Note: the PDK is modified. The flow below ran on IHP SG13G2 with a modified .lib file, in which the cells' delays, pin capacitances and power were randomly rescaled. The results are therefore not those of the original IHP SG13G2. The other PDK files (.lef, .gds, wire RC) are unchanged.

[config.mk]
export PLATFORM = ihp-sg13g2
export DESIGN_NAME = flag_stack_unit
export DESIGN_NICKNAME = d
export VERILOG_FILES = /design/src/rtl/flag_stack_unit.sv
export SDC_FILE = /design/constraint.sdc
export NUM_CORES = 1
export LEC_CHECK = 0
export BUFFER_PORTS_ARGS = -buffer_cell sg13g2_buf_2
export CAP_MARGIN = 0
export CORE_AREA = 18 18 81 84
export CTS_BUF_LIST = sg13g2_buf_2 sg13g2_buf_4 sg13g2_buf_8
export DETAILED_ROUTE_END_ITERATION = 8
export DIE_AREA = 0 0 99 102
export LIB_FILES = /design/modified/sg13g2_stdcell_typ_1p20V_25C.lib
export SLEW_MARGIN = 30
export SYNTH_ARGS = -nofsm -noshare
export SYNTH_HDL_FRONTEND = slang
export SYNTH_SLANG_ARGS = --single-unit
[constraint.sdc]
create_clock -name CLK -period 1.65 [get_ports CLK]
set_clock_uncertainty 0.15 [all_clocks]
set_input_delay 0.0825 -clock CLK [delete_from_list [all_inputs] [get_ports CLK]]
set_output_delay 0.0825 -clock CLK [all_outputs]
set_load 0.1 [all_outputs]
[src/rtl/flag_stack_unit.sv]
// Flag register for the RAT CPU: live C/Z/I flags plus a LIFO shadow stack
// that saves {C,Z} on interrupt entry and restores them on return.
module flag_stack_unit #(
    parameter  int SHADOW_DEPTH = 4,
    localparam int DW           = $clog2(SHADOW_DEPTH + 1)
) (
    input  logic          CLK,
    input  logic          RST_N,
    input  logic          ALU_C,
    input  logic          ALU_Z,
    input  logic          FLG_C_LD,
    input  logic          FLG_Z_LD,
    input  logic          FLG_C_SET,
    input  logic          FLG_C_CLR,
    input  logic          I_SET,
    input  logic          I_CLR,
    input  logic          FLG_PUSH,
    input  logic          FLG_POP,
    input  logic          RETI_IE,
    input  logic          ERR_CLR,
    output logic          C_FLAG,
    output logic          Z_FLAG,
    output logic          I_FLAG,
    output logic [DW-1:0] STK_DEPTH,
    output logic          STK_FULL,
    output logic          STK_EMPTY,
    output logic          STK_ERR
);

    logic          c_q, c_d;
    logic          z_q, z_d;
    logic          i_q, i_d;
    logic          err_q, err_d;
    logic [DW-1:0] depth_q, depth_d;
    logic [1:0]    stack_q [SHADOW_DEPTH];

    logic          full, empty;
    logic          push_only, pop_only, push_pop;
    logic          push_ok, pop_ok, err_now;
    logic [1:0]    top_pair;

    always_comb begin
        full      = (depth_q == DW'(SHADOW_DEPTH));
        empty     = (depth_q == '0);
        push_only = FLG_PUSH & ~FLG_POP;
        pop_only  = FLG_POP & ~FLG_PUSH;
        push_pop  = FLG_PUSH & FLG_POP;
        push_ok   = push_only & ~full;
        pop_ok    = pop_only & ~empty;
        err_now   = (push_only & full) | (pop_only & empty) | push_pop;

        // Compare-based select keeps the index width independent of the array size.
        top_pair = '0;
        for (int unsigned i = 0; i < SHADOW_DEPTH; i++) begin
            if (depth_q == DW'(i + 1)) top_pair = stack_q[i];
        end
    end

    always_comb begin
        c_d     = c_q;
        z_d     = z_q;
        i_d     = i_q;
        err_d   = err_q;
        depth_d = depth_q;

        if (pop_ok)         c_d = top_pair[1];
        else if (FLG_C_SET) c_d = 1'b1;
        else if (FLG_C_CLR) c_d = 1'b0;
        else if (FLG_C_LD)  c_d = ALU_C;

        if (pop_ok)         z_d = top_pair[0];
        else if (FLG_Z_LD)  z_d = ALU_Z;

        if (FLG_PUSH)       i_d = 1'b0;
        else if (FLG_POP)   i_d = RETI_IE;
        else if (I_SET)     i_d = 1'b1;
        else if (I_CLR)     i_d = 1'b0;

        if (push_ok)        depth_d = depth_q + DW'(1);
        else if (pop_ok)    depth_d = depth_q - DW'(1);

        if (err_now)        err_d = 1'b1;
        else if (ERR_CLR)   err_d = 1'b0;
    end

    always_ff @(posedge CLK or negedge RST_N) begin
        if (!RST_N) begin
            c_q     <= 1'b0;
            z_q     <= 1'b0;
            i_q     <= 1'b0;
            err_q   <= 1'b0;
            depth_q <= '0;
        end else begin
            c_q     <= c_d;
            z_q     <= z_d;
            i_q     <= i_d;
            err_q   <= err_d;
            depth_q <= depth_d;
        end
    end

    // Stack storage is not reset; entries above the depth are never read.
    always_ff @(posedge CLK) begin
        if (push_ok) begin
            for (int unsigned i = 0; i < SHADOW_DEPTH; i++) begin
                if (depth_q == DW'(i)) stack_q[i] <= {c_q, z_q};
            end
        end
    end

    assign C_FLAG    = c_q;
    assign Z_FLAG    = z_q;
    assign I_FLAG    = i_q;
    assign STK_DEPTH = depth_q;
    assign STK_FULL  = full;
    assign STK_EMPTY = empty;
    assign STK_ERR   = err_q;

endmodule

[ihp-sg13g2_excerpts/config.mk]
# From ihp-sg13g2/config.mk (excerpt)
# The design's config.mk overrides what is set with ?=.
export DONT_USE_CELLS += \
sg13g2_lgcp_1 \
sg13g2_sighold \
sg13g2_slgcp_1 \
sg13g2_dfrbp_2
export MIN_ROUTING_LAYER    ?= Metal2
export MAX_ROUTING_LAYER    ?= Metal5
[ihp-sg13g2_excerpts/tech.lef]
# From ihp-sg13g2/lef/sg13g2_tech.lef (excerpt)
LAYER Metal1
  TYPE ROUTING ;
  DIRECTION HORIZONTAL ;
  PITCH 0.42 ;
  WIDTH 0.16 ;
END Metal1
LAYER Metal2
  TYPE ROUTING ;
  DIRECTION VERTICAL ;
  PITCH 0.48 ;
  WIDTH 0.20 ;
END Metal2
LAYER Metal3
  TYPE ROUTING ;
  DIRECTION HORIZONTAL ;
  PITCH 0.42 ;
  WIDTH 0.20 ;
END Metal3
LAYER Metal4
  TYPE ROUTING ;
  DIRECTION VERTICAL ;
  PITCH 0.48 ;
  WIDTH 0.20 ;
END Metal4
LAYER Metal5
  TYPE ROUTING ;
  DIRECTION HORIZONTAL ;
  PITCH 0.42 ;
  WIDTH 0.20 ;
END Metal5
# From ihp-sg13g2/lef/sg13g2_stdcell.lef (excerpt)
SITE CoreSite
  CLASS CORE ;
  SIZE 0.48 BY 3.78 ;
END CoreSite
[ihp-sg13g2_excerpts/setRC.tcl]
# From ihp-sg13g2/setRC.tcl (excerpt)
# kohm/um and pF/um, for estimates until the routed wires are extracted.
set_layer_rc -layer Metal2 -resistance 2.53519E-03 -capacitance 1.69121E-04
set_layer_rc -layer Metal3 -resistance 1.54329E-03 -capacitance 1.82832E-04
set_layer_rc -layer Metal4 -resistance 6.31424E-04 -capacitance 1.66454E-04
set_layer_rc -layer Metal5 -resistance 6.84051E-04 -capacitance 8.57431E-05
set_wire_rc -signal -resistance 2.07259E-03 -capacitance 1.73072E-04
set_wire_rc -clock -resistance 2.48603E-03 -capacitance 1.44812E-04
[ihp-sg13g2_excerpts/modified/cells.lib]
/* modified .lib (not the original values) */
/* Excerpt of the modified library that the flow read. Cells: for some kinds of gate, the type with
   the most total area after synthesis of the first run. It also covers part of the worst setup path
   after synthesis of the first run. Some of that path's arcs have their delay table, with only the
   index points near the path's slews and loads. Of an arc's conditions, only those that set its
   delay on the path are kept. Further tables are examples, with their first few index points only.
   Everything else is left out. */
/* /design/modified/sg13g2_stdcell_typ_1p20V_25C.lib (modified) */
library (sg13g2_stdcell_typ_1p20V_25C) {
  delay_model : table_lookup;
  capacitive_load_unit (1,pf);
  leakage_power_unit : "1pW";
  time_unit : "1ns";
  voltage_unit : "1V";
  nom_voltage : 1.2;
  power_lut_template (POWER_7x7ds1) {
    variable_1 : input_transition_time;
    variable_2 : total_output_net_capacitance;
  }
  lu_table_template (TIMING_DELAY_7x7ds1) {
    variable_1 : input_net_transition;
    variable_2 : total_output_net_capacitance;
  }
  power_lut_template (passive_POWER_7x1ds1) {
    variable_1 : input_transition_time;
  }
  cell (sg13g2_a221oi_1) {
    area : 14.5152;
    cell_leakage_power : 121.549;
    pin (Y) {
      direction : "output";
      function : "!((A1*A2)+(B1*B2)+C1)";
      internal_power () {
        related_pin : "C1";
        rise_power (POWER_7x7ds1) {
          index_1 ("0.0186, 0.0966");
          index_2 ("0.001, 0.0234, 0.039");
          values ( \
            "0.00497023, 0.00538696, 0.00538834", \
            "0.00477914, 0.00506823, 0.00511436" \
          );
        }
      }
    }
    pin (A1) {
      direction : "input";
      capacitance : 0.00231391;
      rise_capacitance : 0.00229417;
      fall_capacitance : 0.00233364;
    }
    pin (A2) {
      direction : "input";
      capacitance : 0.00234193;
      rise_capacitance : 0.00237959;
      fall_capacitance : 0.00230427;
    }
    pin (B1) {
      direction : "input";
      capacitance : 0.00228113;
      rise_capacitance : 0.00227464;
      fall_capacitance : 0.00228762;
    }
    pin (B2) {
      direction : "input";
      capacitance : 0.00235606;
      rise_capacitance : 0.00240649;
      fall_capacitance : 0.00230563;
    }
    pin (C1) {
      direction : "input";
      capacitance : 0.0022276;
      rise_capacitance : 0.00228803;
      fall_capacitance : 0.00216718;
    }
  }
  cell (sg13g2_a22oi_1) {
    area : 10.8486;
    pin (Y) {
      direction : "output";
      function : "!((A1*A2)+(B1*B2))";
      timing () {
        related_pin : "A1";
        timing_sense : negative_unate;
        timing_type : combinational;
        when : "(A2 * B1)";
        cell_fall (TIMING_DELAY_7x7ds1) {
          index_1 ("0.0186, 0.0966");
          index_2 ("0.001, 0.0234");
          values ( \
            "0.0551661, 0.173191", \
            "0.0943469, 0.225319" \
          );
        }
      }
    }
    pin (A1) {
      direction : "input";
      capacitance : 0.00242082;
      rise_capacitance : 0.00240284;
      fall_capacitance : 0.00243879;
    }
    pin (A2) {
      direction : "input";
      capacitance : 0.00241464;
      rise_capacitance : 0.00245471;
      fall_capacitance : 0.00237458;
    }
    pin (B1) {
      direction : "input";
      capacitance : 0.00236954;
      rise_capacitance : 0.00247654;
      fall_capacitance : 0.00226255;
    }
    pin (B2) {
      direction : "input";
      capacitance : 0.002352;
      rise_capacitance : 0.00240146;
      fall_capacitance : 0.00230256;
    }
  }
  cell (sg13g2_and2_1) {
    area : 9.072;
    cell_leakage_power : 118.345;
    pin (X) {
      direction : "output";
      function : "(A*B)";
      timing () {
        related_pin : "A";
        timing_sense : positive_unate;
        timing_type : combinational;
        cell_rise (TIMING_DELAY_7x7ds1) {
          index_1 ("0.0186, 0.0966, 0.174");
          index_2 ("0.001, 0.0234, 0.039");
          values ( \
            "0.0689494, 0.140485, 0.185936", \
            "0.102427, 0.174975, 0.220347", \
            "0.124395, 0.197803, 0.24341" \
          );
        }
      }
    }
    pin (A) {
      direction : "input";
      capacitance : 0.00203405;
      rise_capacitance : 0.0020355;
      fall_capacitance : 0.00203259;
    }
    pin (B) {
      direction : "input";
      capacitance : 0.0020289;
      rise_capacitance : 0.0020716;
      fall_capacitance : 0.00198619;
    }
  }
  cell (sg13g2_buf_4) {
    area : 14.5152;
    cell_leakage_power : 290.124;
    pin (X) {
      direction : "output";
      function : "A";
      timing () {
        related_pin : "A";
        timing_sense : positive_unate;
        timing_type : combinational;
        cell_rise (TIMING_DELAY_7x7ds1) {
          index_1 ("0.0186, 0.0966");
          index_2 ("0.001, 0.0936, 0.156");
          values ( \
            "0.0793662, 0.164049, 0.213353", \
            "0.126069, 0.212076, 0.261125" \
          );
        }
      }
    }
    pin (A) {
      direction : "input";
      capacitance : 0.003443;
      rise_capacitance : 0.00358906;
      fall_capacitance : 0.00329695;
    }
  }
  cell (sg13g2_dfrbpq_1) {
    area : 48.9888;
    cell_leakage_power : 612.619;
    pin (Q) {
      direction : "output";
      function : "IQ";
      timing () {
        related_pin : "CLK";
        timing_sense : non_unate;
        timing_type : rising_edge;
        cell_fall (TIMING_DELAY_7x7ds1) {
          index_1 ("0.0186, 0.0966");
          index_2 ("0.108, 0.18");
          values ( \
            "0.535212, 0.749862", \
            "0.586094, 0.801367" \
          );
        }
      }
    }
    pin (CLK) {
      direction : "input";
      capacitance : 0.00235423;
      rise_capacitance : 0.00252395;
      fall_capacitance : 0.00215622;
      internal_power () {
        rise_power (passive_POWER_7x1ds1) {
          index_1 ("0.0186, 0.0966, 0.174");
          values ( \
            "0.0123724, 0.0119398, 0.0119693" \
          );
        }
      }
    }
    pin (D) {
      direction : "input";
      capacitance : 0.00120668;
      rise_capacitance : 0.0011981;
      fall_capacitance : 0.00121526;
    }
    pin (RESET_B) {
      direction : "input";
      capacitance : 0.00432366;
      rise_capacitance : 0.0043321;
      fall_capacitance : 0.00431662;
    }
    ff (IQ,IQN) {
      clear : "RESET_B'";
      clocked_on : "CLK";
      next_state : "D";
    }
  }
  cell (sg13g2_inv_1) {
    area : 5.4432;
    cell_leakage_power : 47.8824;
    pin (Y) {
      direction : "output";
      function : "!(A)";
      timing () {
        related_pin : "A";
        timing_sense : negative_unate;
        timing_type : combinational;
        cell_rise (TIMING_DELAY_7x7ds1) {
          index_1 ("0.0186, 0.0966");
          index_2 ("0.001, 0.0234, 0.039");
          values ( \
            "0.0294075, 0.121403, 0.183236", \
            "0.0569618, 0.182152, 0.246449" \
          );
        }
      }
    }
    pin (A) {
      direction : "input";
      capacitance : 0.00246601;
      rise_capacitance : 0.00251051;
      fall_capacitance : 0.00242151;
    }
  }
  cell (sg13g2_mux2_1) {
    area : 18.144;
    cell_leakage_power : 273.436;
    pin (X) {
      direction : "output";
      function : "(!S*A0)+(S*A1)";
      timing () {
        related_pin : "A0";
        timing_sense : positive_unate;
        timing_type : combinational;
        cell_rise (TIMING_DELAY_7x7ds1) {
          index_1 ("0.0186, 0.0966, 0.174");
          index_2 ("0.001, 0.0234");
          values ( \
            "0.0839835, 0.159055", \
            "0.121735, 0.19716", \
            "0.147425, 0.2238" \
          );
        }
      }
      internal_power () {
        related_pin : "S";
        rise_power (POWER_7x7ds1) {
          index_1 ("0.0186, 0.0966, 0.174");
          index_2 ("0.001, 0.0234");
          values ( \
            "0.0117998, 0.0122946", \
            "0.0116811, 0.0121507", \
            "0.0116405, 0.0120181" \
          );
        }
      }
    }
    pin (A0) {
      direction : "input";
      capacitance : 0.00291958;
      rise_capacitance : 0.00296416;
      fall_capacitance : 0.00287498;
    }
    pin (A1) {
      direction : "input";
      capacitance : 0.00302884;
      rise_capacitance : 0.00307325;
      fall_capacitance : 0.00298444;
    }
    pin (S) {
      direction : "input";
      capacitance : 0.00530283;
      rise_capacitance : 0.00535142;
      fall_capacitance : 0.00525423;
    }
  }
  cell (sg13g2_nand2b_1) {
    area : 9.072;
    cell_leakage_power : 110.611;
    pin (Y) {
      direction : "output";
      function : "!(!A_N*B)";
      timing () {
        related_pin : "A_N";
        timing_sense : positive_unate;
        timing_type : combinational;
        cell_rise (TIMING_DELAY_7x7ds1) {
          index_1 ("0.6408, 1.263");
          index_2 ("0.001, 0.0234");
          values ( \
            "0.158543, 0.226121", \
            "0.207822, 0.286568" \
          );
        }
      }
    }
    pin (A_N) {
      direction : "input";
      capacitance : 0.00235429;
      rise_capacitance : 0.00238571;
      fall_capacitance : 0.00232287;
    }
    pin (B) {
      direction : "input";
      capacitance : 0.00317664;
      rise_capacitance : 0.0033009;
      fall_capacitance : 0.00305239;
    }
  }
  cell (sg13g2_nor3_2) {
    area : 16.3296;
    pin (Y) {
      direction : "output";
      function : "!(A+B+C)";
      timing () {
        related_pin : "C";
        timing_sense : negative_unate;
        timing_type : combinational;
        cell_rise (TIMING_DELAY_7x7ds1) {
          index_1 ("0.174, 0.3294, 0.6408, 1.263");
          index_2 ("0.078, 0.1296, 0.216");
          values ( \
            "0.586743, 0.882475, 1.3766", \
            "0.669351, 0.965666, 1.45912", \
            "0.821175, 1.13437, 1.63301", \
            "1.04897, 1.41603, 1.95813" \
          );
        }
      }
    }
    pin (A) {
      direction : "input";
      capacitance : 0.00506853;
      rise_capacitance : 0.00501064;
      fall_capacitance : 0.00512641;
    }
    pin (B) {
      direction : "input";
      capacitance : 0.00506158;
      rise_capacitance : 0.00506013;
      fall_capacitance : 0.00506303;
    }
    pin (C) {
      direction : "input";
      capacitance : 0.00490323;
      rise_capacitance : 0.00505397;
      fall_capacitance : 0.00475248;
    }
  }
  cell (sg13g2_nor4_2) {
    area : 21.7728;
    cell_leakage_power : 213.502;
    pin (Y) {
      direction : "output";
      function : "!(A+B+C+D)";
    }
    pin (A) {
      direction : "input";
      capacitance : 0.00506781;
      rise_capacitance : 0.00500927;
      fall_capacitance : 0.00512635;
    }
    pin (B) {
      direction : "input";
      capacitance : 0.0050311;
      rise_capacitance : 0.00501583;
      fall_capacitance : 0.00504636;
    }
    pin (C) {
      direction : "input";
      capacitance : 0.00499141;
      rise_capacitance : 0.00501613;
      fall_capacitance : 0.00496669;
    }
    pin (D) {
      direction : "input";
      capacitance : 0.00486989;
      rise_capacitance : 0.00503244;
      fall_capacitance : 0.00470735;
    }
  }
  cell (sg13g2_o21ai_1) {
    area : 9.072;
    cell_leakage_power : 112.71;
    pin (Y) {
      direction : "output";
      function : "!((A1+A2)*B1)";
      timing () {
        related_pin : "A1";
        timing_sense : negative_unate;
        timing_type : combinational;
        cell_rise (TIMING_DELAY_7x7ds1) {
          index_1 ("0.0186, 0.0966, 0.174");
          index_2 ("0.001, 0.0234, 0.039");
          values ( \
            "0.0755309, 0.252699, 0.374012", \
            "0.107744, 0.289316, 0.410949", \
            "0.128689, 0.320654, 0.442733" \
          );
        }
      }
    }
    pin (A1) {
      direction : "input";
      capacitance : 0.00296696;
      rise_capacitance : 0.00304848;
      fall_capacitance : 0.00288545;
    }
    pin (A2) {
      direction : "input";
      capacitance : 0.00293973;
      rise_capacitance : 0.00310424;
      fall_capacitance : 0.00277522;
    }
    pin (B1) {
      direction : "input";
      capacitance : 0.00282447;
      rise_capacitance : 0.00290367;
      fall_capacitance : 0.00274528;
    }
  }
  cell (sg13g2_or2_1) {
    area : 9.072;
    cell_leakage_power : 73.5328;
    pin (X) {
      direction : "output";
      function : "(A+B)";
      timing () {
        related_pin : "A";
        timing_sense : positive_unate;
        timing_type : combinational;
        cell_rise (TIMING_DELAY_7x7ds1) {
          index_1 ("0.0186, 0.0966, 0.174");
          index_2 ("0.001, 0.0234");
          values ( \
            "0.0704584, 0.152926", \
            "0.116913, 0.200035", \
            "0.146871, 0.23108" \
          );
        }
      }
    }
    pin (A) {
      direction : "input";
      capacitance : 0.00222187;
      rise_capacitance : 0.00221337;
      fall_capacitance : 0.00223037;
    }
    pin (B) {
      direction : "input";
      capacitance : 0.00206741;
      rise_capacitance : 0.00211406;
      fall_capacitance : 0.00202074;
    }
  }
  cell (sg13g2_tiehi) {
    area : 7.2576;
    cell_leakage_power : 34.259;
    pin (L_HI) {
      direction : "output";
      function : "1";
    }
  }
  cell (sg13g2_xor2_1) {
    area : 14.5152;
    cell_leakage_power : 164.487;
    pin (X) {
      direction : "output";
      function : "(A^B)";
      timing () {
        related_pin : "A";
        timing_sense : non_unate;
        timing_type : combinational;
        cell_rise (TIMING_DELAY_7x7ds1) {
          index_1 ("0.0186, 0.0966, 0.174");
          index_2 ("0.001, 0.0234, 0.039");
          values ( \
            "0.0704714, 0.2288, 0.33724", \
            "0.104808, 0.26852, 0.377312", \
            "0.12582, 0.301956, 0.411659" \
          );
        }
      }
    }
    pin (A) {
      direction : "input";
      capacitance : 0.00511329;
      rise_capacitance : 0.00517415;
      fall_capacitance : 0.00505242;
    }
    pin (B) {
      direction : "input";
      capacitance : 0.00457069;
      rise_capacitance : 0.00464293;
      fall_capacitance : 0.00449846;
    }
  }
}
The following results are with the modified .lib, not the original.
# --- Word-level counts from Yosys, hierarchy flattened ---
# Memories as Yosys holds them, arrays and structs flattened.
# Cells that the tools add are included.
word_totals:
  inputBits: 14
  ff_bits: 7
  output_inout_bits: 9
  mem_count: 1
  ramBits: 8
  word_cells: 73
classes:
  n_eq_ne: 4
  bitwise: 13
  mux: 39
  reduce_logical: 9
  add_sub_neg: 2
mem_list:
  columns: ["memory", "words", "width", "rd", "rd_clocked_by_memory_dff", "wr", "line_no", "rtl"]
  rows:
  - ["stack_q", 4, 2, 4, 0, 1, "35", "logic [1:0] stack_q [SHADOW_DEPTH];"]
ops:
  columns: ["operator", "n"]
  rows:
  - ["$mux 1", 27]
  - ["$mux 2", 10]
  - ["$reduce_bool 4->1", 2]
  - ["$and 1x1->1", 7]
  - ["$eq 3x2->1 const B", 2]
  - ["$mux 3", 2]
  - ["$reduce_bool 2->1", 3]
  - ["$reduce_or 2->1", 3]
  - ["$not 1->1", 4]
  - ["$add 3x1->3 const B", 1]
  - ["$eq 3x1->1 const B", 1]
  - ["$eq 3x3->1 const B", 1]
  - ["$logic_not 3->1", 1]
  - ["$sub 3x1->3 const B", 1]
  - ["$or 1x1->1", 2]

# --- Depth between registers and ports, before layout ---
# Gate-level depths: netlist of the first run.
depth:
  depth_word: 9
  mapped_depth: 5

# --- Least setup slack after synthesis of the first run ---
# Ideal clock, no wire load.
synth_timing:
  kind: "register -> register"
  startpoint: "register depth_q[2], in the netlist STK_DEPTH[2]"
  endpoint: "register c_q, in the netlist C_FLAG"
  arrival_ns: 1.778
  path_buffers: 0
  t_required_ns: 1.322
  stages_incl_launch_ff: 4
  slack_ns: -0.457
  path_cell_list: "dfrbpq_1 -> nor3_2 -> nand2b_1 -> a22oi_1"
synth_via:
  word_cells_on_any_way: 13
  cone_classes: "eq/ne: 4; mux: 5; bitwise: 2; reduce/logical: 2"
synth_lines:
  columns: ["item", "line_no", "rtl"]
  rows:
  - ["start: declaration", "34", "logic [DW-1:0] depth_q, depth_d;"]
  - ["start signal: assignment", "98", "depth_q <= depth_d;"]
  - ["$logic_not 3->1 (*)", "44", "empty = (depth_q == '0);"]
  - ["named net STK_EMPTY", "26", "output logic STK_EMPTY,"]
  - ["$not 1->1 (*)", "49", "pop_ok = pop_only & ~empty;"]
  - ["$and 1x1->1 (*)", "49", null]
  - ["$reduce_bool 4->1 (no source line) / $mux 1 (equally long branches)", null, null]
  - ["end signal: assignment", "88", "c_q <= 1'b0;"]
  - ["end signal: assignment", "94", "c_q <= c_d;"]
  - ["end: declaration", "30", "logic c_q, c_d;"]
# The timed path passes the listed nets; every way through them passes the cells marked *.
# A chain may end at the register's enable or synchronous reset.

# --- Final worst setup path of the first run ---
layout_timing:
  startpoint: "register depth_q[1], in the netlist STK_DEPTH[1]"
  endpoint: "register err_q, in the netlist STK_ERR"
layout_via:
  elab_chain_cells: 5
  word_cells_on_any_way: 8
  cone_classes: "eq/ne: 1; mux: 1; bitwise: 4; reduce/logical: 2"
layout_lines:
  columns: ["item", "line_no", "rtl"]
  rows:
  - ["$eq 3x3->1 / $logic_not 3->1 (equally long branches)", "43, 44", null]
  - ["$and 1x1->1", "50", "err_now = (push_only & full) | (pop_only & empty) | push_pop;"]
  - ["$or 1x1->1 (*) (2 in a row)", "50", null]
  - ["$mux 1 / $reduce_bool 2->1 (equally long branches)", null, null]
  - ["end signal: assignment", "97", "err_q <= err_d;"]
  - ["end: declaration", "33", "logic err_q, err_d;"]
# Every way passes the cells marked *; elsewhere a longest branch is shown, timed or not.

# --- The excerpt's cells in the synthesized netlist of the first run ---
synth_cell_usage:
  columns: ["cell", "n", "area_um2"]
  rows:
  - ["dfrbpq_1", 15, 734.8]
  - ["mux2_1", 9, 163.3]
  - ["a221oi_1", 5, 72.6]
  - ["nor4_2", 3, 65.3]
  - ["nand2b_1", 6, 54.4]
  - ["a22oi_1", 5, 54.2]
  - ["o21ai_1", 4, 36.3]
  - ["nor3_2", 2, 32.7]
  - ["buf_4", 2, 29.0]
  - ["or2_1", 2, 18.1]
  - ["inv_1", 3, 16.3]
  - ["xor2_1", 1, 14.5]
  - ["and2_1", 1, 9.1]
  - ["tiehi", 1, 7.3]
  - ["types not in the excerpt (9)", 22, 210.5]
  - ["all cells", 81, 1518.5]

# --- Cell delays on the worst setup path before layout of the first run ---
# Ideal clock, no wire load.
synth_path_start:
  kind: "register -> register"
  launch_clk_at_ns: 0.0000
synth_arcs:
  columns: ["cell", "arc", "edges", "input_transition_ns", "load_cap_pF", "cell_delay_ns", "out_arrival_ns"]
  rows:
  - ["dfrbpq_1", "CLK->Q", "rise->fall", 0.0000, 0.1276, 0.5815, 0.5815]
  - ["nor3_2", "C->Y", "fall->rise", 0.5265, 0.1055, 0.9290, 1.5105]
  - ["nand2b_1", "A_N->Y", "rise->rise", 0.9351, 0.0048, 0.1942, 1.7048]
  - ["a22oi_1", "A1->Y", "rise->fall", 0.0532, 0.0012, 0.0737, 1.7785]
synth_path_end:
  arrival_ns: 1.7785
  t_required_ns: 1.3216
  slack_ns: -0.4569

The following results are with the modified .lib, not the original.
==> results.sh, run 1 <==
export IMPL_drt_total_wl_um=2940
export IMPL_layout_drive_gt1_share=0.310
export IMPL_grt_pass1_wl_um=4690
export IMPL_busiest_layer="Metal2"
export IMPL_cap_violations=0
export IMPL_vias=718
export IMPL_grt_overflow=0
export IMPL_critPathTopFamily="buffers and inverters"
export IMPL_finalCritPeriodShare=0.925
export IMPL_clock_root_buffer="buf_2"
export IMPL_crit_cells=5
export IMPL_gp_congestion=0.530
export IMPL_vias_per_cell=5.70
export IMPL_syn_area_per_cell_um2=18.7
export IMPL_cp_arrival_ps=1430
export IMPL_floorplan_initialDensity=0.379
export IMPL_synth_seq_area_share=0.484
export IMPL_path_clk_slew_ps=60
export IMPL_synth_compound_area_frac=0.125
export IMPL_use_metal3=0.0695
export IMPL_drt_pass1_iter_count=4
export IMPL_rr_worst_depth=5
export IMPL_max_vdd_ir_drop_mv=5.55
export IMPL_cts_sinks=15
export IMPL_syn_inst=81
export IMPL_ys_seq_elements=15
export IMPL_io_pins=23
export IMPL_end_kind="flip-flop"
export IMPL_metal2_usage=0.112
export IMPL_slowest_stage="dlygate4sd3_1"
export IMPL_min_path_cells=4
export IMPL_antenna_cells=0
export IMPL_die_h_um=102
export IMPL_drtAntennaViolNets=0
export IMPL_h_tree_depth=2
export IMPL_cts_tree="done"
export IMPL_place_hpwl_um=2250
export IMPL_die_w_um=99
export IMPL_startpoint_type="flip-flop"
export IMPL_yosys_area_share_simple=0.216
export IMPL_outcome="finished, final reports clean"
export IMPL_grt_use_total=0.0443
export IMPL_rows=17
export IMPL_leakagePower_nw=92.5
export IMPL_synth_distinct_cells=23
export IMPL_setup_viol=0
export IMPL_postPlaceCellArea_mm2=0.00176
export IMPL_fin_crit_ps=1530
export IMPL_fin_nets=139
export IMPL_synth_top_area_frac=0.484
export IMPL_synth_commonest_cells="dfrbpq_1, mux2_1, nor2b_1"
export IMPL_fin_area_mm2=0.00193
export IMPL_path_class="reg -> reg"
export IMPL_clk_path_buf_depth=2
export IMPL_fmax_mhz=655
export IMPL_synthXorXnorAreaFrac=0.00956
export IMPL_die_area_mm2=0.0101
export IMPL_yosys_warnings=1
export IMPL_p_per_area_mw_per_mm2=886
export IMPL_max_stage_delay_ps=420
export IMPL_drt_iter0_markers=45
export IMPL_final_hold_violation_count=0
export IMPL_min_path_type="in -> reg"
export IMPL_drv_fanout=0
export IMPL_fin_ws_ps=124
export IMPL_yosys_area_top_type="dfrbpq_1"
export IMPL_clock_latency_ps=200
export IMPL_synth_area_mux_share=0.108
export IMPL_path_cells="buf_1, nor3_2, o21ai_1, nand2_1, dlygate4sd3_1"
export IMPL_drc_errors=0
export IMPL_timing_setup_tns_ps=0
export IMPL_fill_cells=242
export IMPL_ys_top_cells_by_area="dfrbpq_1, mux2_1, a221oi_1, nor4_2, nor2b_1"
export IMPL_grt_max_degree=9
export IMPL_required_ps=1560
export IMPL_post_route_util=0.480
export IMPL_synth_most_common_cell="dfrbpq_1"
export IMPL_grtUsagemetal4=0
export IMPL_core_area_mm2=0.00401
export IMPL_wl_per_cell_um=23.3
export IMPL_cp_max_fo=7
export IMPL_cts_buffers=5
export IMPL_tightestPinTransition_ps=244
export IMPL_cp_buffers_inverters=2
export IMPL_tap_cells=0
export IMPL_ctsResizeCount=0
export IMPL_syn_area_mm2=0.00152
export IMPL_port_buffers=22
export IMPL_synth_comb_area_leader="simple AND/OR/NAND/NOR gates"
export IMPL_slew_violations=0
export IMPL_dpl_worst_slack_ps=314
export IMPL_grt_setup_unrepaired="no"
export IMPL_antenna_found_initial=0
export IMPL_slew_headroom=0.903
export IMPL_grt_pass1_vias=745
export IMPL_area_growth_pct=26.8
export IMPL_synth_flop_cell="dfrbpq_1"
[worst register-to-register path, delay by kind of cell, from the launching register on]
family,cells,stage delay (ps)
AO/OA/AOI/OAI,1,130
buffers and inverters,2,630
flip-flops,1,320
AND/OR/NAND/NOR,2,160
[layout make-up]
type	count	area, µm²	area share
Clock buffer	7	63.5	0.0330
Clock inverter	1	5.44	0.00283
Inverter	4	27.2	0.0141
Multi-Input combinational cell	58	697	0.362
Sequential cell	15	740	0.385
Tie cell	8	58.1	0.0302
Timing Repair Buffer	33	334	0.173
[cells by family (layout without fill, tap and decap cells)]
kind of cell,after synthesis,after routing
other,1,8
muxes,9,9
DFF,15,15
AOI/OAI and AO/OA,17,17
xor gates and xnor gates,1,1
and+or+nand+nor,31,31
buffers and inverters,7,45
[what timing repair did]
item	4_1_cts	5_1_grt
setup buffers	0	0
hold buffers	6	0
endpoints found under the hold margin	4	0
[final timing paths]
check / slack (ps) / from / to
worst max-delay path: 120 / STK_DEPTH[1] / STK_ERR
worst min-delay path: 20 / ALU_Z / Z_FLAG
worst max register to register: 120 / STK_DEPTH[1] / STK_ERR
worst min register to register: 270 / stack_q[3][0] / stack_q[3][0]
max in group asynchronous: 1280 / RST_N / STK_DEPTH[0]
min in group asynchronous: 30 / RST_N / STK_ERR
[registers in the layout (all words and copies together) (netlist names)]
| register | flops |
|---|---|
| C_FLAG | 1 |
| I_FLAG | 1 |
| STK_DEPTH | 3 |
| STK_ERR | 1 |
| Z_FLAG | 1 |
| stack_q | 8 |
[layout by cell type, fill, tap and decap left out]
cell / synthesis / routed
buf_2: 0 / 29
dfrbpq_1: 15 / 12
mux2_1: 9 / 9
tiehi: 1 / 8
nor2b_1: 7 / 7
nand2b_1: 6 / 6
dlygate4sd3_1: 0 / 6
a221oi_1: 5 / 5
a22oi_1: 5 / 5
buf_1: 0 / 5
inv_1: 3 / 4
o21ai_1: 4 / 4
dfrbpq_2: 0 / 3
nor2_1: 3 / 3
nor4_2: 3 / 3
nand2_1: 3 / 3
a21oi_1: 3 / 3
nor3_2: 2 / 2
or2_1: 2 / 2
nor3_1: 2 / 2
and2_1: 1 / 1
nand2b_2: 1 / 1
inv_4: 1 / 1
xor2_1: 1 / 1
nand3_1: 1 / 1
[stage by stage]
step / power (mW) / std cells / hold WS (ps)
global route: 1.79 / 126 / 7.64
CTS: 1.72 / 126 / 10.1
detailed placement: 1.52 / 112 / 177
floorplan: 1.42 / 88 / 11.9
finish: 1.71 / 126 / 19.4
global placement: 1.51 / 112 / 155
[report_power, final]
group	internal (mW)	total [mW]	switching, mW
clock network	0.101	0.184	0.0830
logic	0.257	0.659	0.402
registers	0.782	0.862	0.0802
total	1.14	1.71	0.565
[routing by layer]
metal   vias to the layer above  wire (µm)
Metal2                      320       1580
Metal4                        0         69
Metal1                      382          -
Metal5                        -          0
Metal3                       16       1280
(Power assumes the default switching activity.)
==> inputs of run 2 (changes only) <==
- ABC_AREA: unset -> 1
- RECOVER_POWER: unset -> 25
- clock period: 1.65 -> 1.2 ns (I/O delays scaled with it)
The following results are with the modified .lib, not the original.
==> run 2 against run 1 <==
- final cell count rose by 35%
- via count increased by 19%
- clock power increased by 40%
- critical path depth is 1 higher
- synthesized area is 2.2% lower
- fmax rose by 27%
- the run now ends with negative setup slack unresolved
- synthesized cell count grew 35%
- global-route usage increased by 0.30 points
==> results.sh, run 2 <==
export IMPL_wl_per_cell_um=19.0
export IMPL_fin_ws_ps=-1.84
export IMPL_drt_iter0_markers=56
export IMPL_gp_congestion=0.447
export IMPL_grt_pass1_vias=822
export IMPL_finalCritPeriodShare=1.00
export IMPL_path_cells="inv_4, buf_1, nor3_2, buf_1, nand2_2, o21ai_1"
export IMPL_yosys_warnings=1
export IMPL_drtAntennaViolNets=0
export IMPL_clock_latency_ps=220
export IMPL_max_stage_delay_ps=310
export IMPL_busiest_layer="Metal2"
export IMPL_path_class="reg -> reg"
export IMPL_wl_metal3_um=1260
export IMPL_floorplan_initialDensity=0.371
export IMPL_fin_crit_ps=1200
export IMPL_fin_nets=183
export IMPL_synth_seq_area_share=0.495
export IMPL_rows=17
export IMPL_drt_total_wl_um=3220
export IMPL_max_vdd_ir_drop_mv=6.76
export IMPL_power_mw=2.59
export IMPL_syn_inst=109
export IMPL_grt_max_degree=8
export IMPL_wl_metal2_um=1870
export IMPL_post_route_util=0.546
export IMPL_dpl_worst_slack_ps=-8.91
export IMPL_ys_seq_elements=15
export IMPL_min_path_type="in -> reg"
export IMPL_clkPwrFrac=0.099
export IMPL_use_metal3=0.0658
export IMPL_yosys_area_top_type="dfrbpq_1"
export IMPL_dp_cells=147
export IMPL_clk_path_buf_depth=2
export IMPL_drt_pass1_iter_count=4
export IMPL_p_sw_uw=949
export IMPL_vias=857
export IMPL_whs_ps=10.0
export IMPL_area_growth_pct=47.3
export IMPL_die_area_mm2=0.0101
export IMPL_cpMostUsedCell="buf_1"
export IMPL_slew_violations=0
export IMPL_grt_pass1_wl_um=4970
export IMPL_antenna_found_initial=0
export IMPL_grtUsagemetal4=0
export IMPL_io_pins=23
export IMPL_grt_overflow=0
export IMPL_power_frac_comb=0.445
export IMPL_tap_cells=0
export IMPL_synth_top_area_frac=0.495
export IMPL_cts_tree="done"
export IMPL_ys_top_cells_by_area="dfrbpq_1, nand2_1, o21ai_1, inv_1, nand3_1"
export IMPL_drv_fanout=0
export IMPL_metal2_usage=0.130
export IMPL_p_per_area_mw_per_mm2=1190
export IMPL_final_cell_mix="nand2_1, buf_2, buf_1, nand2_2, o21ai_1"
export IMPL_drc_errors=0
export IMPL_violations="negative setup slack"
export IMPL_port_buffers=22
export IMPL_cts_sinks=15
export IMPL_final_common_cell="nand2_1"
export IMPL_pwr_share_seq=0.456
export IMPL_leakagePower_nw=87.2
export IMPL_vias_per_cell=5.04
export IMPL_end_kind="flip-flop"
export IMPL_setup_viol=1
export IMPL_path_clk_slew_ps=60
export IMPL_required_ps=1100
export IMPL_synth_commonest_cells="nand2_1, dfrbpq_1, inv_1"
export IMPL_h_tree_depth=2
export IMPL_cts_buffers=5
export IMPL_place_hpwl_um=2390
export IMPL_grt_setup_unrepaired="yes"
export IMPL_p_int_mw=1.65
export IMPL_antenna_cells=0
export IMPL_core_area_mm2=0.00401
export IMPL_largest_register_ffs=8
export IMPL_sw_frac_of_total=0.366
export IMPL_slew_headroom=0.903
export IMPL_outcome="finished with violations"
export IMPL_cap_violations=0
export IMPL_cp_max_fo=6
export IMPL_layout_drive_gt1_share=0.347
export IMPL_startpoint_type="flip-flop"
export IMPL_slowest_stage="dfrbpq_2"
export IMPL_largest_register="stack_q"
export IMPL_tightestPinTransition_ps=244
export IMPL_grt_use_total=0.0474
export IMPL_syn_area_per_cell_um2=13.6
export IMPL_clock_root_buffer="buf_2"
export IMPL_die_h_um=102
export IMPL_synth_most_common_cell="nand2_1"
export IMPL_final_hold_violation_count=0
export IMPL_synth_flop_cell="dfrbpq_1"
export IMPL_wl_metal4_um=92
export IMPL_fmax_mhz=832
export IMPL_finalNonFillerCells=170
export IMPL_die_w_um=99
export IMPL_synth_distinct_cells=17
export IMPL_cp_arrival_ps=1100
export IMPL_syn_area_mm2=0.00149
[run 2: cell count changes after synthesis, moves of 7 or more]
cell     before  now
mux2_1        9    0
o21ai_1       4   11
nand2_1       3   39
nor2b_1       7    0
inv_1         3   12
[run 2: layer usage]
metal | vias up | share of wire
Metal3 | 19 | 0.39
Metal5 | - | 0
Metal4 | 0 | 0.029
Metal1 | 462 | -
Metal2 | 376 | 0.58
[run 2: timing repair]
item                                    CTS  global route
endpoints found under the hold margin    10             0
hold buffers                              8             0
endpoints found under the setup margin    7            14
setup buffers                             1             6
pin swaps                                 0             4
gates resized for setup                   7             9
[run 2: power groups by stage]
| stage | Sequential (mW) | Clock (mW) | Combinational, mW |
|---|---|---|---|
| 2_1_floorplan | 1.45 | 0 | 0.456 |
| 3_3_place_gp | 1.19 | 0 | 0.988 |
| 3_5_place_dp | 1.19 | 0 | 0.993 |
| 4_1_cts | 1.18 | 0.262 | 1.07 |
| 5_1_grt | 1.20 | 0.287 | 1.26 |
| 6_report | 1.18 | 0.257 | 1.16 |
[run 2: final cells by class]
type                       instances  area, µm²
clock inverter                     1       5.44
timing repair buffer              46        513
multi-input combinational         77        679
inverter                          16        125
tie                                8       58.1
fill                             233       1820
sequential                        15        744
clock buffer                       7       63.5
[run 2: stage by stage]
step / TNS (ps) / cell area [µm²]
final: -1.84 / 2190
after global placement: 0 / 1850
after floorplan: -2250 / 1580
after global routing: -1020 / 2190
after CTS: -3.04 / 2100
after detailed placement: -18.0 / 1850
[run 2: kinds of logic (layout without fill, tap and decap cells)]
kind of cell	count (synthesis)	after routing	share of synthesized area
AND/OR/NAND/NOR	63	63	0.341
other	1	8	0.00488
buffers and inverters	16	70	0.0708
AO/OA/AOI/OAI	13	13	0.0794
XOR/XNOR	1	1	0.00977
flip-flops	15	15	0.495
[run 2: worst paths after layout]
kind / slack, ps / endpoint / cells past startpoint / from
worst max register to register: -2 / stack_q[2][0] / 6 / STK_DEPTH[1]
worst min-delay path: 10 / I_FLAG / 4 / FLG_PUSH
min in group asynchronous: 490 / C_FLAG / 2 / RST_N
worst min register to register: 230 / stack_q[0][0] / 2 / stack_q[0][0]
worst max-delay path: -2 / stack_q[2][0] / 6 / STK_DEPTH[1]
max in group asynchronous: 370 / STK_DEPTH[0] / 2 / RST_N
[run 2: worst max-delay path, delay by kind of cell (launching register included)]
kind                   cells  cell delay [ps]
AOI/OAI and AO/OA          1              100
buffers and inverters      3              280
DFF                        1              310
and+or+nand+nor            2              200
==> inputs of run 3 (changes only) <==
- ABC_AREA: 1 -> unset
- RECOVER_POWER: 25 -> unset
The following results are with the modified .lib, not the original.
==> run 3 against run 2 <==
- the flow still finishes with violations (negative setup slack)
- sequential cell count stayed put
- combinational power is 6% higher
- global-route usage is 0.22 points lower
- clock power is 2% lower
- fmax is 2.4% lower
- final cell count is 19% lower
- hold slack worse by 8.7 ps
- count of clock-buffer cells in the layout stayed put
- register-to-register slack worse by 30 ps
- first-iteration DRC count is 39% lower
- cell area is 1.4% lower
- core utilization is 0.77 points lower
- critical endpoint is now C_FLAG
- largest cell class unchanged
- largest power group is now combinational cells
==> results.sh, run 3 (same netlist as run 1, synthesis figures left out) <==
export IMPL_outcome="finished with violations"
export IMPL_violations="negative setup slack"
export IMPL_drt_iter0_markers=34
export IMPL_fmax_mhz=812
export IMPL_cts_buffers=5
export IMPL_h_tree_depth=2
export IMPL_gp_congestion=0.451
export IMPL_fin_crit_ps=1230
export IMPL_dp_cells=119
export IMPL_grt_max_degree=8
export IMPL_drt_pass1_iter_count=4
export IMPL_required_ps=1060
export IMPL_largest_register="stack_q"
export IMPL_cts_sinks=15
export IMPL_antenna_cells=0
export IMPL_io_pins=23
export IMPL_rows=17
export IMPL_slew_violations=0
export IMPL_final_hold_violation_count=0
export IMPL_die_h_um=102
export IMPL_min_path_type="in -> reg"
export IMPL_die_area_mm2=0.0101
export IMPL_postPlaceCellArea_mm2=0.00192
export IMPL_use_metal3=0.0658
export IMPL_clock_root_buffer="buf_2"
export IMPL_grt_setup_unrepaired="yes"
export IMPL_grtUsagemetal4=0
export IMPL_vias=754
export IMPL_area_growth_pct=42.1
export IMPL_final_common_cell="buf_2"
export IMPL_layout_drive_gt1_share=0.394
export IMPL_busiest_layer="Metal2"
export IMPL_grt_pass1_wl_um=4800
export IMPL_max_vdd_ir_drop_mv=8.37
export IMPL_tightestPinTransition_ps=245
export IMPL_port_buffers=22
export IMPL_drv_fanout=0
export IMPL_grt_overflow=0
export IMPL_setup_viol=4
export IMPL_largest_register_ffs=8
export IMPL_path_clk_slew_ps=60
export IMPL_wl_per_cell_um=22.6
export IMPL_fin_ws_ps=-31.7
export IMPL_floorplan_initialDensity=0.379
export IMPL_leakagePower_nw=89.6
export IMPL_whs_ps=1.28
export IMPL_vias_per_cell=5.50
export IMPL_path_class="reg -> reg"
export IMPL_startpoint_type="flip-flop"
export IMPL_end_kind="flip-flop"
export IMPL_fin_area_mm2=0.00216
export IMPL_finalCritPeriodShare=1.03
export IMPL_p_per_area_mw_per_mm2=1230
export IMPL_clock_latency_ps=200
export IMPL_clk_path_buf_depth=2
export IMPL_die_w_um=99
export IMPL_power_mw=2.65
export IMPL_cts_tree="done"
export IMPL_core_area_mm2=0.00401
export IMPL_finalNonFillerCells=137
export IMPL_final_cell_mix="buf_2, dfrbpq_1, buf_1, mux2_1, tiehi"
export IMPL_cap_violations=0
export IMPL_grt_pass1_vias=754
export IMPL_drtAntennaViolNets=0
export IMPL_grt_use_total=0.0452
export IMPL_fin_nets=150
export IMPL_cp_max_fo=5
export IMPL_slew_headroom=0.902
export IMPL_cp_arrival_ps=1090
export IMPL_metal2_usage=0.120
export IMPL_drt_total_wl_um=3100
export IMPL_antenna_found_initial=0
export IMPL_place_hpwl_um=2360
export IMPL_drc_errors=0
export IMPL_post_route_util=0.538
export IMPL_tap_cells=0
[run 3: changes by cell type in the layout (fill, tap and decap cells not counted), moves of 5 or more]
cell,before,now
mux2_1,0,9
a22oi_1,0,5
o21ai_1,11,4
inv_1,10,3
nand2_2,11,1
nand2_1,32,2
a221oi_1,0,5
nor2b_1,0,5
[run 3: metrics by stage]
stage | worst slack [ps] | TNS, ps
final | -31.7 | -75.8
after global routing | -108 | -623
after CTS | -33.9 | -134
after detailed placement | -67.5 | -93.7
after global placement | 1.23 | 0
after floorplan | -673 | -3840
[run 3: area by class of cell]
cell class	count	area, µm²
Multi-Input combinational cell	58	717
Clock inverter	1	5.44
Clock buffer	7	63.5
Sequential cell	15	742
Tie cell	8	58.1
Timing Repair Buffer	44	539
Inverter	4	32.7
Fill cell	227	1850
[run 3: critical path, cell delays in order (launching register included)]
cell	delay, ps
dfrbpq_2	290
buf_2	100
nor2b_2	90
a22oi_1	140
or2_1	170
a22oi_1	100
[run 3: what timing repair did]
item,CTS,global route
endpoints found under the setup margin,7,13
setup buffers,6,0
pin swaps,4,9
hold buffers,4,1
gates cloned,0,0
hold endpoints to repair,3,1
gates resized for setup,8,4
[run 3: metal layers]
layer | routed length [µm] | vias up
Metal1 | - | 403
Metal2 | 1860 | 337
Metal3 | 1180 | 14
Metal4 | 58 | 0
Metal5 | 0 | -
[run 3: power by group]
| group | internal, mW | switching [mW] |
|---|---|---|
| logic | 0.591 | 0.639 |
| registers | 1.08 | 0.0910 |
| clock network | 0.139 | 0.112 |
[run 3: worst paths after layout]
| path | start | to | slack, ps | depth (start not counted) |
|---|---|---|---|---|
| min | FLG_C_SET | C_FLAG | 1 | 3 |
| max reg2reg | STK_DEPTH[1] | C_FLAG | -30 | 5 |
| min in group asynchronous | RST_N | STK_DEPTH[1] | 420 | 2 |
| max | STK_DEPTH[1] | C_FLAG | -30 | 5 |
| min reg2reg | stack_q[1][0] | stack_q[1][0] | 260 | 1 |
| max in group asynchronous | RST_N | Z_FLAG | 450 | 2 |
